**src/rtl/uart_mem_cmd_ctrl.sv**
```systemverilog
`default_nettype none
// ============================================================================
// Module      : uart_mem_cmd_ctrl
// Description : Byte command sequencer between the UART engine and cell RAM.
//               Optional macro CMD_TIMEOUT_EN adds an inter-byte timeout.
// Revision    : 1.0 - initial release
// ============================================================================
module uart_mem_cmd_ctrl #(
    parameter int          ADDR_W      = 16,
    parameter logic [19:0] TIMEOUT_CYC = 20'd1_000_000
) (
    input  logic              clk,
    input  logic              rstb,
    input  logic              rx_rdy,
    input  logic [7:0]        rx_data,
    input  logic              rx_perr,
    input  logic              rx_ferr,
    input  logic              rx_ovf,
    input  logic              tx_rdy,
    output logic              tx_start,
    output logic [7:0]        tx_data,
    output logic [ADDR_W-1:0] mem_addr,
    output logic              mem_we,
    output logic [7:0]        mem_wdata,
    input  logic [7:0]        mem_rdata,
    output logic              busy,
    output logic              cmd_err
);

    localparam logic [2:0] c_st_idle    = 3'd0;
    localparam logic [2:0] c_st_addr_hi = 3'd1;
    localparam logic [2:0] c_st_addr_lo = 3'd2;
    localparam logic [2:0] c_st_data    = 3'd3;
    localparam logic [2:0] c_st_mem_wr  = 3'd4;
    localparam logic [2:0] c_st_mem_rd  = 3'd5;
    localparam logic [2:0] c_st_rd_lat  = 3'd6;
    localparam logic [2:0] c_st_tx_wait = 3'd7;

    localparam logic [7:0] c_op_write  = 8'h57;
    localparam logic [7:0] c_op_read   = 8'h52;
    localparam logic [7:0] c_rep_ok    = 8'h4B;
    localparam logic [7:0] c_rep_unkn  = 8'h3F;

    logic [2:0]        state_q, state_d;
    logic              op_wr_q, op_wr_d;
    logic [7:0]        addr_hi_q, addr_hi_d;
    logic [7:0]        reply_q, reply_d;
    logic [ADDR_W-1:0] mem_addr_q, mem_addr_d;
    logic [7:0]        mem_wdata_q, mem_wdata_d;
    logic              mem_we_q, mem_we_d;
    logic              tx_start_q, tx_start_d;
    logic [7:0]        tx_data_q, tx_data_d;
    logic              busy_q, busy_d;
    logic              cmd_err_q, cmd_err_d;

    logic              w_rx_bad;
    logic              w_rx_ok;
    logic              w_tmo_hit;
    logic [15:0]       w_addr_full;

    assign w_rx_bad    = rx_rdy & (rx_perr | rx_ferr | rx_ovf);
    assign w_rx_ok     = rx_rdy & ~(rx_perr | rx_ferr | rx_ovf);
    assign w_addr_full = {addr_hi_q, rx_data};

`ifdef CMD_TIMEOUT_EN
    logic [19:0] tmo_q, tmo_d;
    logic        w_in_wait;

    assign w_in_wait = (state_q == c_st_addr_hi) || (state_q == c_st_addr_lo) ||
                       (state_q == c_st_data);
    assign w_tmo_hit = w_in_wait && !rx_rdy && (tmo_q == TIMEOUT_CYC - 20'd1);

    always_comb begin
        tmo_d = 20'd0;
        if (w_in_wait && !rx_rdy && !w_tmo_hit) begin
            tmo_d = tmo_q + 20'd1;
        end
    end

    always_ff @(posedge clk) begin
        if (!rstb) begin
            tmo_q <= 20'd0;
        end else begin
            tmo_q <= tmo_d;
        end
    end
`else
    assign w_tmo_hit = 1'b0;
`endif

    always_comb begin
        state_d     = state_q;
        op_wr_d     = op_wr_q;
        addr_hi_d   = addr_hi_q;
        reply_d     = reply_q;
        mem_addr_d  = mem_addr_q;
        mem_wdata_d = mem_wdata_q;
        mem_we_d    = 1'b0;
        tx_start_d  = 1'b0;
        tx_data_d   = tx_data_q;
        cmd_err_d   = 1'b0;

        case (state_q)
            c_st_idle: begin
                // A byte landing in the cycle the reply goes out is dropped.
                if (rx_rdy && (w_rx_bad || tx_start_q)) begin
                    cmd_err_d = 1'b1;
                end else if (w_rx_ok) begin
                    if (rx_data == c_op_write || rx_data == c_op_read) begin
                        op_wr_d = (rx_data == c_op_write);
                        state_d = c_st_addr_hi;
                    end else begin
                        reply_d = c_rep_unkn;
                        state_d = c_st_tx_wait;
                    end
                end
            end
            c_st_addr_hi, c_st_addr_lo, c_st_data: begin
                if (w_rx_bad || w_tmo_hit) begin
                    cmd_err_d = 1'b1;
                    state_d   = c_st_idle;
                end else if (w_rx_ok) begin
                    if (state_q == c_st_addr_hi) begin
                        addr_hi_d = rx_data;
                        state_d   = c_st_addr_lo;
                    end else if (state_q == c_st_addr_lo) begin
                        mem_addr_d = w_addr_full[ADDR_W-1:0];
                        state_d    = op_wr_q ? c_st_data : c_st_mem_rd;
                    end else begin
                        mem_wdata_d = rx_data;
                        mem_we_d    = 1'b1;
                        state_d     = c_st_mem_wr;
                    end
                end
            end
            c_st_mem_wr: begin
                cmd_err_d = rx_rdy;
                reply_d   = c_rep_ok;
                state_d   = c_st_tx_wait;
            end
            c_st_mem_rd: begin
                cmd_err_d = rx_rdy;
                state_d   = c_st_rd_lat;
            end
            c_st_rd_lat: begin
                cmd_err_d = rx_rdy;
                reply_d   = mem_rdata;
                state_d   = c_st_tx_wait;
            end
            c_st_tx_wait: begin
                cmd_err_d = rx_rdy;
                if (tx_rdy) begin
                    tx_start_d = 1'b1;
                    tx_data_d  = reply_q;
                    state_d    = c_st_idle;
                end
            end
            default: begin
                state_d = c_st_idle;
            end
        endcase

        busy_d = (state_d != c_st_idle);
    end

    always_ff @(posedge clk) begin
        if (!rstb) begin
            state_q     <= c_st_idle;
            op_wr_q     <= 1'b0;
            addr_hi_q   <= 8'h00;
            reply_q     <= 8'h00;
            mem_addr_q  <= '0;
            mem_wdata_q <= 8'h00;
            mem_we_q    <= 1'b0;
            tx_start_q  <= 1'b0;
            tx_data_q   <= 8'h00;
            busy_q      <= 1'b0;
            cmd_err_q   <= 1'b0;
        end else begin
            state_q     <= state_d;
            op_wr_q     <= op_wr_d;
            addr_hi_q   <= addr_hi_d;
            reply_q     <= reply_d;
            mem_addr_q  <= mem_addr_d;
            mem_wdata_q <= mem_wdata_d;
            mem_we_q    <= mem_we_d;
            tx_start_q  <= tx_start_d;
            tx_data_q   <= tx_data_d;
            busy_q      <= busy_d;
            cmd_err_q   <= cmd_err_d;
        end
    end

    assign tx_start  = tx_start_q;
    assign tx_data   = tx_data_q;
    assign mem_addr  = mem_addr_q;
    assign mem_we    = mem_we_q;
    assign mem_wdata = mem_wdata_q;
    assign busy      = busy_q;
    assign cmd_err   = cmd_err_q;

endmodule
`default_nettype wire

```
**config.mk**
```make
export PLATFORM = ihp-sg13g2
export DESIGN_NAME = uart_mem_cmd_ctrl
export DESIGN_NICKNAME = d
export VERILOG_FILES = /design/src/rtl/uart_mem_cmd_ctrl.sv
export SDC_FILE = /design/constraint.sdc
export NUM_CORES = 1
export LEC_CHECK = 0
export ABC_CLOCK_PERIOD_IN_PS = 2300
export BUFFER_PORTS_ARGS = -buffer_cell sg13g2_buf_2
export CORE_MARGIN = 20
export CORE_UTILIZATION = 25
export CTS_CLUSTER_DIAMETER = 80
export DETAILED_ROUTE_END_ITERATION = 12
export PLACE_DENSITY = 0.44
export SYNTH_ARGS = -nofsm -noshare
export SYNTH_HDL_FRONTEND = slang
export SYNTH_SLANG_ARGS = --single-unit
```
**constraint.sdc**
```tcl
create_clock -name clk -period 2.3 [get_ports clk]
set_input_delay 0.23 -clock clk [delete_from_list [all_inputs] [get_ports clk]]
set_output_delay 0.23 -clock clk [all_outputs]
set_load 0.02 [all_outputs]
```
==> metrics.log, run 1 <==
INFO  metric cts_hold_repair_buffers = 0
INFO  metric global_route.usage.total = 0.04122
INFO  metric port_buffers = 58
INFO  metric die_area = between 30000 and 40000 um2
INFO  metric floorplan.core_area = 17970 um2
INFO  metric critical_path.endpoint_type = flip-flop
INFO  metric internal_power = 1.497 mW
INFO  metric gpl.final_weighted_congestion = just under 0.5
INFO  metric fp.dieH = around 180 um
INFO  metric gr-total-overflow = 0
INFO  metric grt_first_pass_wirelength = 13610 um
INFO  metric hold-worst-slack = 0.1721 ns
INFO  metric period_share = 0.6460
INFO  metric ant_nets = 0
INFO  metric antenna_cells = 0
INFO  metric holdCritPathClass = input pin to flip-flop
INFO  metric grt_pass1_vias = 2024
INFO  metric switchingPower = 263.5 uW
INFO  metric final-max-slew-violation-count = 0
INFO  metric place.detailed.hpwl = 7205 um
INFO  metric fp-row-count = 35
INFO  metric gate_count_of_the_mapped_netlist = 246
INFO  metric maxCapViolations = 0
INFO  metric first_pass_iters = 4
INFO  metric sw_frac_of_total = 0.1496
INFO  metric synthTopCellsByArea = sg13g2_dfrbpq_1 (59%), sg13g2_mux2_1 (9.8%), sg13g2_and2_1 (5.5%)
INFO  metric timing.hold.worst.start = mem_rdata[4]
INFO  metric drt_drc_violations_left = 0
INFO  metric layout_min_cycle_time = 1.486 ns
INFO  metric post_cts.resized_instances = 0
INFO  metric number_of_antenna_violations_at_the_first_check_in_global_routing = 0
INFO  metric worst_setup_path_start_kind = flip-flop
INFO  metric post_synthesis_to_final_layout_area_growth = 22.33%
INFO  metric grt_setup_unrepaired = no
INFO  metric vias = 1875
INFO  metric tritoncts = done
INFO  metric layout.core_utilization = 0.3164
INFO  metric worst_ep_required_time = 2.42 ns
INFO  metric nFillCells = 1216
INFO  metric drv_fanout = 0
INFO  metric synthDominantCellAreaShare = 0.5902
INFO  metric taps = 0
INFO  metric max_clock_freq = roughly 670 MHz
INFO  metric critical_path_arrival = between 1.5 and 2 ns
INFO  metric status = completed
INFO  metric final_total_negative_setup_slack = 0 ns
INFO  metric ctsRootBufferMaster = sg13g2_buf_4
INFO  metric synth.lib_cells_used.distinct = 26
INFO  metric critPathLaunch = state_q[2]
INFO  metric cts.sinks = 56
INFO  metric yosys_most_used_dff = sg13g2_dfrbpq_1
INFO  metric ys_top_cells_by_count = sg13g2_dfrbpq_1 (56), sg13g2_and2_1 (28), sg13g2_a21oi_1 (27)
INFO  metric design.portCount = 59
INFO  metric routedWlPerCell = approximately 25 um
INFO  metric r2r_start = state_q[2]
INFO  metric clkLatencyLatePin = approximately 0.24 ns
INFO  metric grt_max_degree = 9
INFO  metric die_w = 176.4 um
INFO  metric syn_area_per_cell = about 19 um2
INFO  metric clockBufferDepth = 2
INFO  metric floorplan.initialDensity = 0.2587
INFO  metric setup.worst_path.class = flip-flop to flip-flop
INFO  metric actual_transition_at_the_worst_max_transition_pin = 0.3205 ns
INFO  metric p_clk_frac = 0.202
INFO  metric layout_setup_ws = roughly 0.81 ns
INFO  metric timing.final.hold_violations = 0
INFO  metric clk_transition_reported_paths = 0.06 ns
INFO  metric comb_power_share = 0.042
INFO  metric static-leakage-power = 781.7 nW
INFO  metric setup_viol = 0
INFO  metric slew_headroom = 0.8722
INFO  metric design.final.nets = approximately 400
INFO  metric final-instance-count-excl-fill = 369
INFO  metric route.final.wire_length = 9107 um
INFO  metric critical_path_peak_fanout = 8
INFO  metric power.density_cell_area = between 300 and 400 nW/um2
INFO  metric cts_setup_buffers = 0
INFO  metric seq_power_share = 0.756
INFO  metric synth_seq_area_share = 0.5902
INFO  metric vias_per_cell = slightly above 5
INFO  metric ys.warnings.count = 1
INFO  metric ys_ff_latch = 56
INFO  metric htree_levels = 3
INFO  metric post-place-cells = 360
INFO  metric iter_0_drt_violations = 38
INFO  metric post_synth_instance_area = 4648 um2
INFO  metric synthMostInstantiatedCell = sg13g2_dfrbpq_1
INFO  metric tritoncts_buffers = 9
INFO  metric finalClockSkew = 0.005480 ns
INFO  metric drive_above_1_share = 0.1870
INFO  metric netlist.top_cell.by_area = sg13g2_dfrbpq_1
INFO  metric dp_slack = 0.8102 ns
INFO  metric worst_ir_drop_vdd = about 2200 uV
## cell type report
cell class	count	area [um2]	area share
timing repair buffer	74	642.3	0.1130
multi-input combinational	164	1709	0.3006
tie	56	406.4	0.07147
sequential	56	2743	0.4825
clock buffer	9	130.6	0.02297
inverter	10	54.43	0.009572
## logic make-up (layout without fill, tap and decap cells)
family                    after synthesis  count (layout)  share of synthesized area
AOI/OAI and AO/OA                      40              40                    0.08158
xor gates and xnor gates                1               1                   0.003123
buffers and inverters                  25              93                    0.04059
DFF                                    56              56                     0.5902
muxes                                  25              25                    0.09758
other                                   1              56                   0.001561
and+or+nand+nor                        98              98                     0.1854
## stage by stage
| step | total power, mW | cell area, um2 |
|---|---|---|
| finish | 1.762 | 5686 |
| global route | 1.821 | 5686 |
| CTS | 1.785 | 5686 |
| detailed placement | 1.427 | 5556 |
| global placement | 1.427 | 5556 |
| floorplan | 1.392 | 5048 |
## final timing paths
kind                       to  slack [ns]  cells after the start
hold reg to reg    reply_q[0]        0.30                      2
setup reg to reg  mem_addr[7]        0.81                      6
setup / recovery  mem_addr[7]        0.81                      6
hold / removal     reply_q[4]        0.17                      3
## power groups by stage
stage | Combinational, mW | Clock (mW) | Sequential [mW]
after global routing | 0.0850 | 0.406 | 1.33
after global placement | 0.0746 | 0 | 1.35
final | 0.0740 | 0.356 | 1.33
after CTS | 0.0749 | 0.379 | 1.33
after floorplan | 0.0399 | 0 | 1.35
after detailed placement | 0.0746 | 0 | 1.35
## cell usage in the layout (no fill, tap or decap)
cell,instances
sg13g2_buf_1,16
sg13g2_nand3_1,7
sg13g2_a21oi_1,27
sg13g2_or2_1,2
sg13g2_nor2_1,19
sg13g2_nand2_1,14
sg13g2_nor4_2,1
sg13g2_tiehi,56
sg13g2_and2_1,28
sg13g2_dfrbpq_1,56
sg13g2_mux2_1,25
sg13g2_nor4_1,2
sg13g2_buf_4,9
sg13g2_a221oi_1,3
sg13g2_inv_1,10
sg13g2_xnor2_1,1
sg13g2_and2_2,1
sg13g2_o21ai_1,10
sg13g2_buf_2,58
sg13g2_nor3_1,3
sg13g2_nand2b_1,9
sg13g2_nand3b_1,1
sg13g2_and3_1,2
sg13g2_nand4_1,2
sg13g2_nor2b_1,7
## registers in the layout (all words and copies together) (netlist names)
signal     cells
mem_we         1
op_wr_q        1
addr_hi_q      8
state_q        3
tx_start       1
mem_addr      16
mem_wdata      8
reply_q        8
tx_data        8
cmd_err        1
busy           1
## per-layer routing
layer   track usage  vias up  wire length, um
Metal4            0        0              155
Metal1            -     1061                -
Metal3      0.06908       18             4210
Metal2      0.09912      796             4741
Metal5            0        -                0
## critical path, stage by stage, from the launching register on
cell	delay, ns
sg13g2_dfrbpq_1	0.25
sg13g2_nor4_2	0.27
sg13g2_and2_2	0.19
sg13g2_nand3_1	0.15
sg13g2_buf_1	0.23
sg13g2_mux2_1	0.18
sg13g2_and2_1	0.09
Note: power is estimated with default switching activity, not from simulation.
==> inputs of run 2 (changes only) <==
--- a/config.mk
+++ b/config.mk
@@ -5,13 +5,14 @@
 export SDC_FILE = /design/constraint.sdc
 export NUM_CORES = 1
 export LEC_CHECK = 0
-export ABC_CLOCK_PERIOD_IN_PS = 2300
+export ABC_AREA = 1
+export ABC_CLOCK_PERIOD_IN_PS = 1300
 export BUFFER_PORTS_ARGS = -buffer_cell sg13g2_buf_2
 export CORE_MARGIN = 20
 export CORE_UTILIZATION = 25
 export CTS_CLUSTER_DIAMETER = 80
 export DETAILED_ROUTE_END_ITERATION = 12
-export PLACE_DENSITY = 0.44
+export PLACE_DENSITY = 0.45
 export SYNTH_ARGS = -nofsm -noshare
 export SYNTH_HDL_FRONTEND = slang
 export SYNTH_SLANG_ARGS = --single-unit
==> constraint.sdc (replaced) <==
create_clock -name clk -period 1.3 [get_ports clk]
set_input_delay 0.13 -clock clk [delete_from_list [all_inputs] [get_ports clk]]
set_output_delay 0.13 -clock clk [all_outputs]
set_load 0.02 [all_outputs]
==> run 2 against run 1 <==
Net effect:
- sequential share of layout area fell by 1.1 points
- sequential power rose by 78%
- via count rose by 13%
- clock power rose by 77%
- clock-buffer cell count did not move
- final area rose by 2.5%
- non-clock buffer count rose by 9
- combinational power rose by 140%
- final cell count rose by 14%
- worst setup slack got worse by 0.66 ns
- clock skew barely moved
- critical path type unchanged
==> metrics.log, run 2 <==
INFO  metric vias = 2111 (was 1875)
INFO  metric ant_nets = 0 (unchanged)
INFO  metric ys_top_cells_by_count = sg13g2_dfrbpq_1 (56), sg13g2_inv_1 (50), sg13g2_a21oi_1 (49) (was sg13g2_dfrbpq_1 (56), sg13g2_and2_1 (28), sg13g2_a21oi_1 (27))
INFO  metric hold-worst-slack = 0.06922 ns (was 0.1721 ns)
INFO  metric period_share = 0.8837 (was 0.6460)
INFO  metric postPlaceCellArea = 5695 um2 (was 5556 um2)
INFO  metric post_synth_instance_area = 4785 um2 (was 4648 um2)
INFO  metric post_synthesis_to_final_layout_area_growth = 21.81% (was 22.33%)
INFO  metric htree_levels = 3 (unchanged)
INFO  metric ctsRootBufferMaster = sg13g2_buf_4 (unchanged)
INFO  metric cell_depth_of_the_worst_hold_path = 3 (unchanged)
INFO  metric worst_ir_drop_vdd = 6372 uV (was 2163 uV)
INFO  metric critPathLaunch = state_q[2] (unchanged)
INFO  metric layout_common_cells = sg13g2_buf_2 (61), sg13g2_tiehi (56), sg13g2_dfrbpq_1 (55), sg13g2_inv_1 (50), sg13g2_a21oi_1 (49) (was sg13g2_buf_2 (58), sg13g2_dfrbpq_1 (56), sg13g2_tiehi (56), sg13g2_and2_1 (28), sg13g2_a21oi_1 (27))
INFO  metric tritoncts = done (unchanged)
INFO  metric largest_register_ff_count = 16 (unchanged)
INFO  metric drive_above_1_share = 0.2204 (was 0.1870)
INFO  metric timing.final.hold_violations = 0 (unchanged)
INFO  metric floorplan.core_area = 18230 um2 (was 17970 um2)
INFO  metric worst_ep_required_time = 1.42 ns (was 2.42 ns)
INFO  metric route.final.wire_length = 9462 um (was 9107 um)
INFO  metric final_total_negative_setup_slack = 0 ns (unchanged)
INFO  metric grt_setup_unrepaired = no (unchanged)
INFO  metric fp-row-count = 35 (unchanged)
INFO  metric nFillCells = 1249 (was 1216)
INFO  metric global_route.usage.total = 0.04194 (was 0.04122)
INFO  metric final-instance-count-excl-fill = 422 (was 369)
INFO  metric status = completed (unchanged)
INFO  metric actual_transition_at_the_worst_max_transition_pin = 0.2024 ns (was 0.3205 ns)
INFO  metric die_w = 178.3 um (was 176.4 um)
INFO  metric fp.dieH = 178.3 um (was 176.4 um)
INFO  metric iter_0_drt_violations = 63 (was 38)
INFO  metric layout.cells.most_common = sg13g2_buf_2 (unchanged)
INFO  metric setup.worst_path.class = flip-flop to flip-flop (unchanged)
INFO  metric ys_ff_latch = 56 (unchanged)
INFO  metric clockBufferDepth = 2 (unchanged)
INFO  metric slew_headroom = 0.9193 (was 0.8722)
INFO  metric power.density_cell_area = 544.8 nW/um2 (was 309.8 nW/um2)
INFO  metric gate_count_of_the_mapped_netlist = 290 (was 246)
INFO  metric synthDominantCellAreaShare = 0.5734 (was 0.5902)
INFO  metric taps = 0 (unchanged)
INFO  metric gr-total-overflow = 0 (unchanged)
INFO  metric grt_max_degree = 9 (unchanged)
INFO  metric floorplan.initialDensity = 0.2625 (was 0.2587)
INFO  metric worstReg2RegEnd = reply_q[6] (was mem_addr[7])
INFO  metric tritoncts_buffers = 9 (unchanged)
INFO  metric grt_pass1_vias = 2267 (was 2024)
INFO  metric synthMostInstantiatedCell = sg13g2_dfrbpq_1 (unchanged)
INFO  metric ys.warnings.count = 1 (unchanged)
INFO  metric drv_fanout = 0 (unchanged)
INFO  metric timing.hold.worst.start = mem_rdata[7] (was mem_rdata[4])
INFO  metric antenna_cells = 0 (unchanged)
INFO  metric layout_min_cycle_time = 1.149 ns (was 1.486 ns)
INFO  metric drt_drc_violations_left = 0 (unchanged)
INFO  metric critical_path.endpoint_type = flip-flop (unchanged)
INFO  metric number_of_antenna_violations_at_the_first_check_in_global_routing = 0 (unchanged)
INFO  metric number_of_cell_instances_on_the_worst_register_to_register_path = 8 (was 6)
INFO  metric postLayoutCellArea = 5828 um2 (was 5686 um2)
INFO  metric yosys_most_used_dff = sg13g2_dfrbpq_1 (unchanged)
INFO  metric synthTopCellsByArea = sg13g2_dfrbpq_1 (57%), sg13g2_a21oi_1 (9.3%), sg13g2_o21ai_1 (8.5%) (was sg13g2_dfrbpq_1 (59%), sg13g2_mux2_1 (9.8%), sg13g2_and2_1 (5.5%))
INFO  metric critical_path_peak_fanout = 8 (unchanged)
INFO  metric die_area = 31810 um2 (was 31100 um2)
INFO  metric cts_setup_buffers = 0 (unchanged)
INFO  metric synth_seq_area_share = 0.5734 (was 0.5902)
INFO  metric grt_first_pass_wirelength = 14530 um (was 13610 um)
INFO  metric max_clock_freq = 870.4 MHz (was 673.1 MHz)
INFO  metric critical_path_arrival = 1.27 ns (was 1.61 ns)
INFO  metric first_pass_iters = 4 (unchanged)
INFO  metric netlist.top_cell.by_area = sg13g2_dfrbpq_1 (unchanged)
INFO  metric design.final.nets = 447 (was 394)
INFO  metric gpl.final_weighted_congestion = 0.4864 (was 0.4846)
INFO  metric vias_per_cell = 5.002 (was 5.081)
INFO  metric syn_area_per_cell = 16.50 um2 (was 18.90 um2)
INFO  metric cts.sinks = 56 (unchanged)
INFO  metric place.detailed.hpwl = 7531 um (was 7205 um)
INFO  metric setup_viol = 0 (unchanged)
INFO  metric static-leakage-power = 787.7 nW (was 781.7 nW)
INFO  metric r2r_start = state_q[2] (unchanged)
INFO  metric finalClockSkew = 0.005364 ns (was 0.005480 ns)
INFO  metric clk_transition_reported_paths = 0.05 ns (was 0.06 ns)
INFO  metric design.portCount = 59 (unchanged)
INFO  metric maxCapViolations = 0 (unchanged)
INFO  metric worst_setup_path_start_kind = flip-flop (unchanged)
INFO  metric min_to = reply_q[7] (was reply_q[4])
INFO  metric post-place-cells = 413 (was 360)
INFO  metric port_buffers = 58 (unchanged)
INFO  metric clkLatencyLatePin = 0.24 ns (about the same)
INFO  metric total_power = 3.175 mW (was 1.762 mW)
INFO  metric final-max-slew-violation-count = 0 (unchanged)
INFO  metric synth.lib_cells_used.distinct = 22 (was 26)
INFO  metric holdCritPathClass = input pin to flip-flop (unchanged)
INFO  metric routedWlPerCell = 22.42 um (was 24.68 um)
INFO  metric r2r_setup_slack = 0.15 ns (was 0.81 ns)
-- run 2: how the worst max path moves through the flow --
stage              endpoint  slack, ns
6_report         reply_q[6]       0.15
5_1_grt          reply_q[6]       0.03
4_1_cts        mem_addr[12]       0.09
3_5_place_dp   mem_addr[12]       0.12
3_3_place_gp   mem_addr[15]       0.12
2_1_floorplan  mem_addr[10]       0.32
-- run 2: cell type report --
class / count / area (um2) / area share
multi-input cells: 167 / 1549 / 0.2659
inverters: 51 / 283.0 / 0.04857
repair buffers: 83 / 713.1 / 0.1224
clock buffers: 9 / 130.6 / 0.02242
flip-flops and latches: 56 / 2745 / 0.4710
tie cells: 56 / 406.4 / 0.06974
-- run 2: metal layers --
layer   GRT usage  wire, um
Metal2     0.1066      5369
Metal3    0.06577      4076
Metal4          0        16
Metal5          0         0
-- run 2: worst max-delay path: stages (launching register included) --
cell and delay, ns:
sg13g2_dfrbpq_1 0.25, sg13g2_inv_1 0.12, sg13g2_nor2_1 0.11, sg13g2_inv_1 0.12, sg13g2_nand2_1 0.06, sg13g2_nand3_1 0.08
sg13g2_buf_1 0.16, sg13g2_nand2_1 0.06, sg13g2_a21oi_1 0.06
-- run 2: cell families (layout without fill, tap and decap cells) --
kind of cell	count (synthesis)	in the layout	synth area share
other	1	56	0.001517
XOR/XNOR	1	1	0.003034
AND/OR/NAND/NOR	63	63	0.1153
buffers and inverters	66	143	0.1013
AO/OA/AOI/OAI	103	103	0.2055
flip-flops	56	56	0.5734
-- run 2: repair_timing --
item	CTS	global route
gates resized for setup	0	1
setup endpoints to repair	0	4
hold buffers	0	0
-- run 2: where the power goes --
| part | internal, mW | switching, mW |
|---|---|---|
| Combinational | 0.0618 | 0.115 |
| Sequential | 2.36 | 0.0123 |
| Clock | 0.256 | 0.372 |
-- run 2: through the flow --
stage          utilization  setup slack [ns]
3_3_place_gp        0.3125            0.1179
3_5_place_dp        0.3125            0.1179
4_1_cts             0.3197           0.09433
2_1_floorplan            -            0.3220
6_report            0.3198            0.1511
5_1_grt             0.3198           0.03171
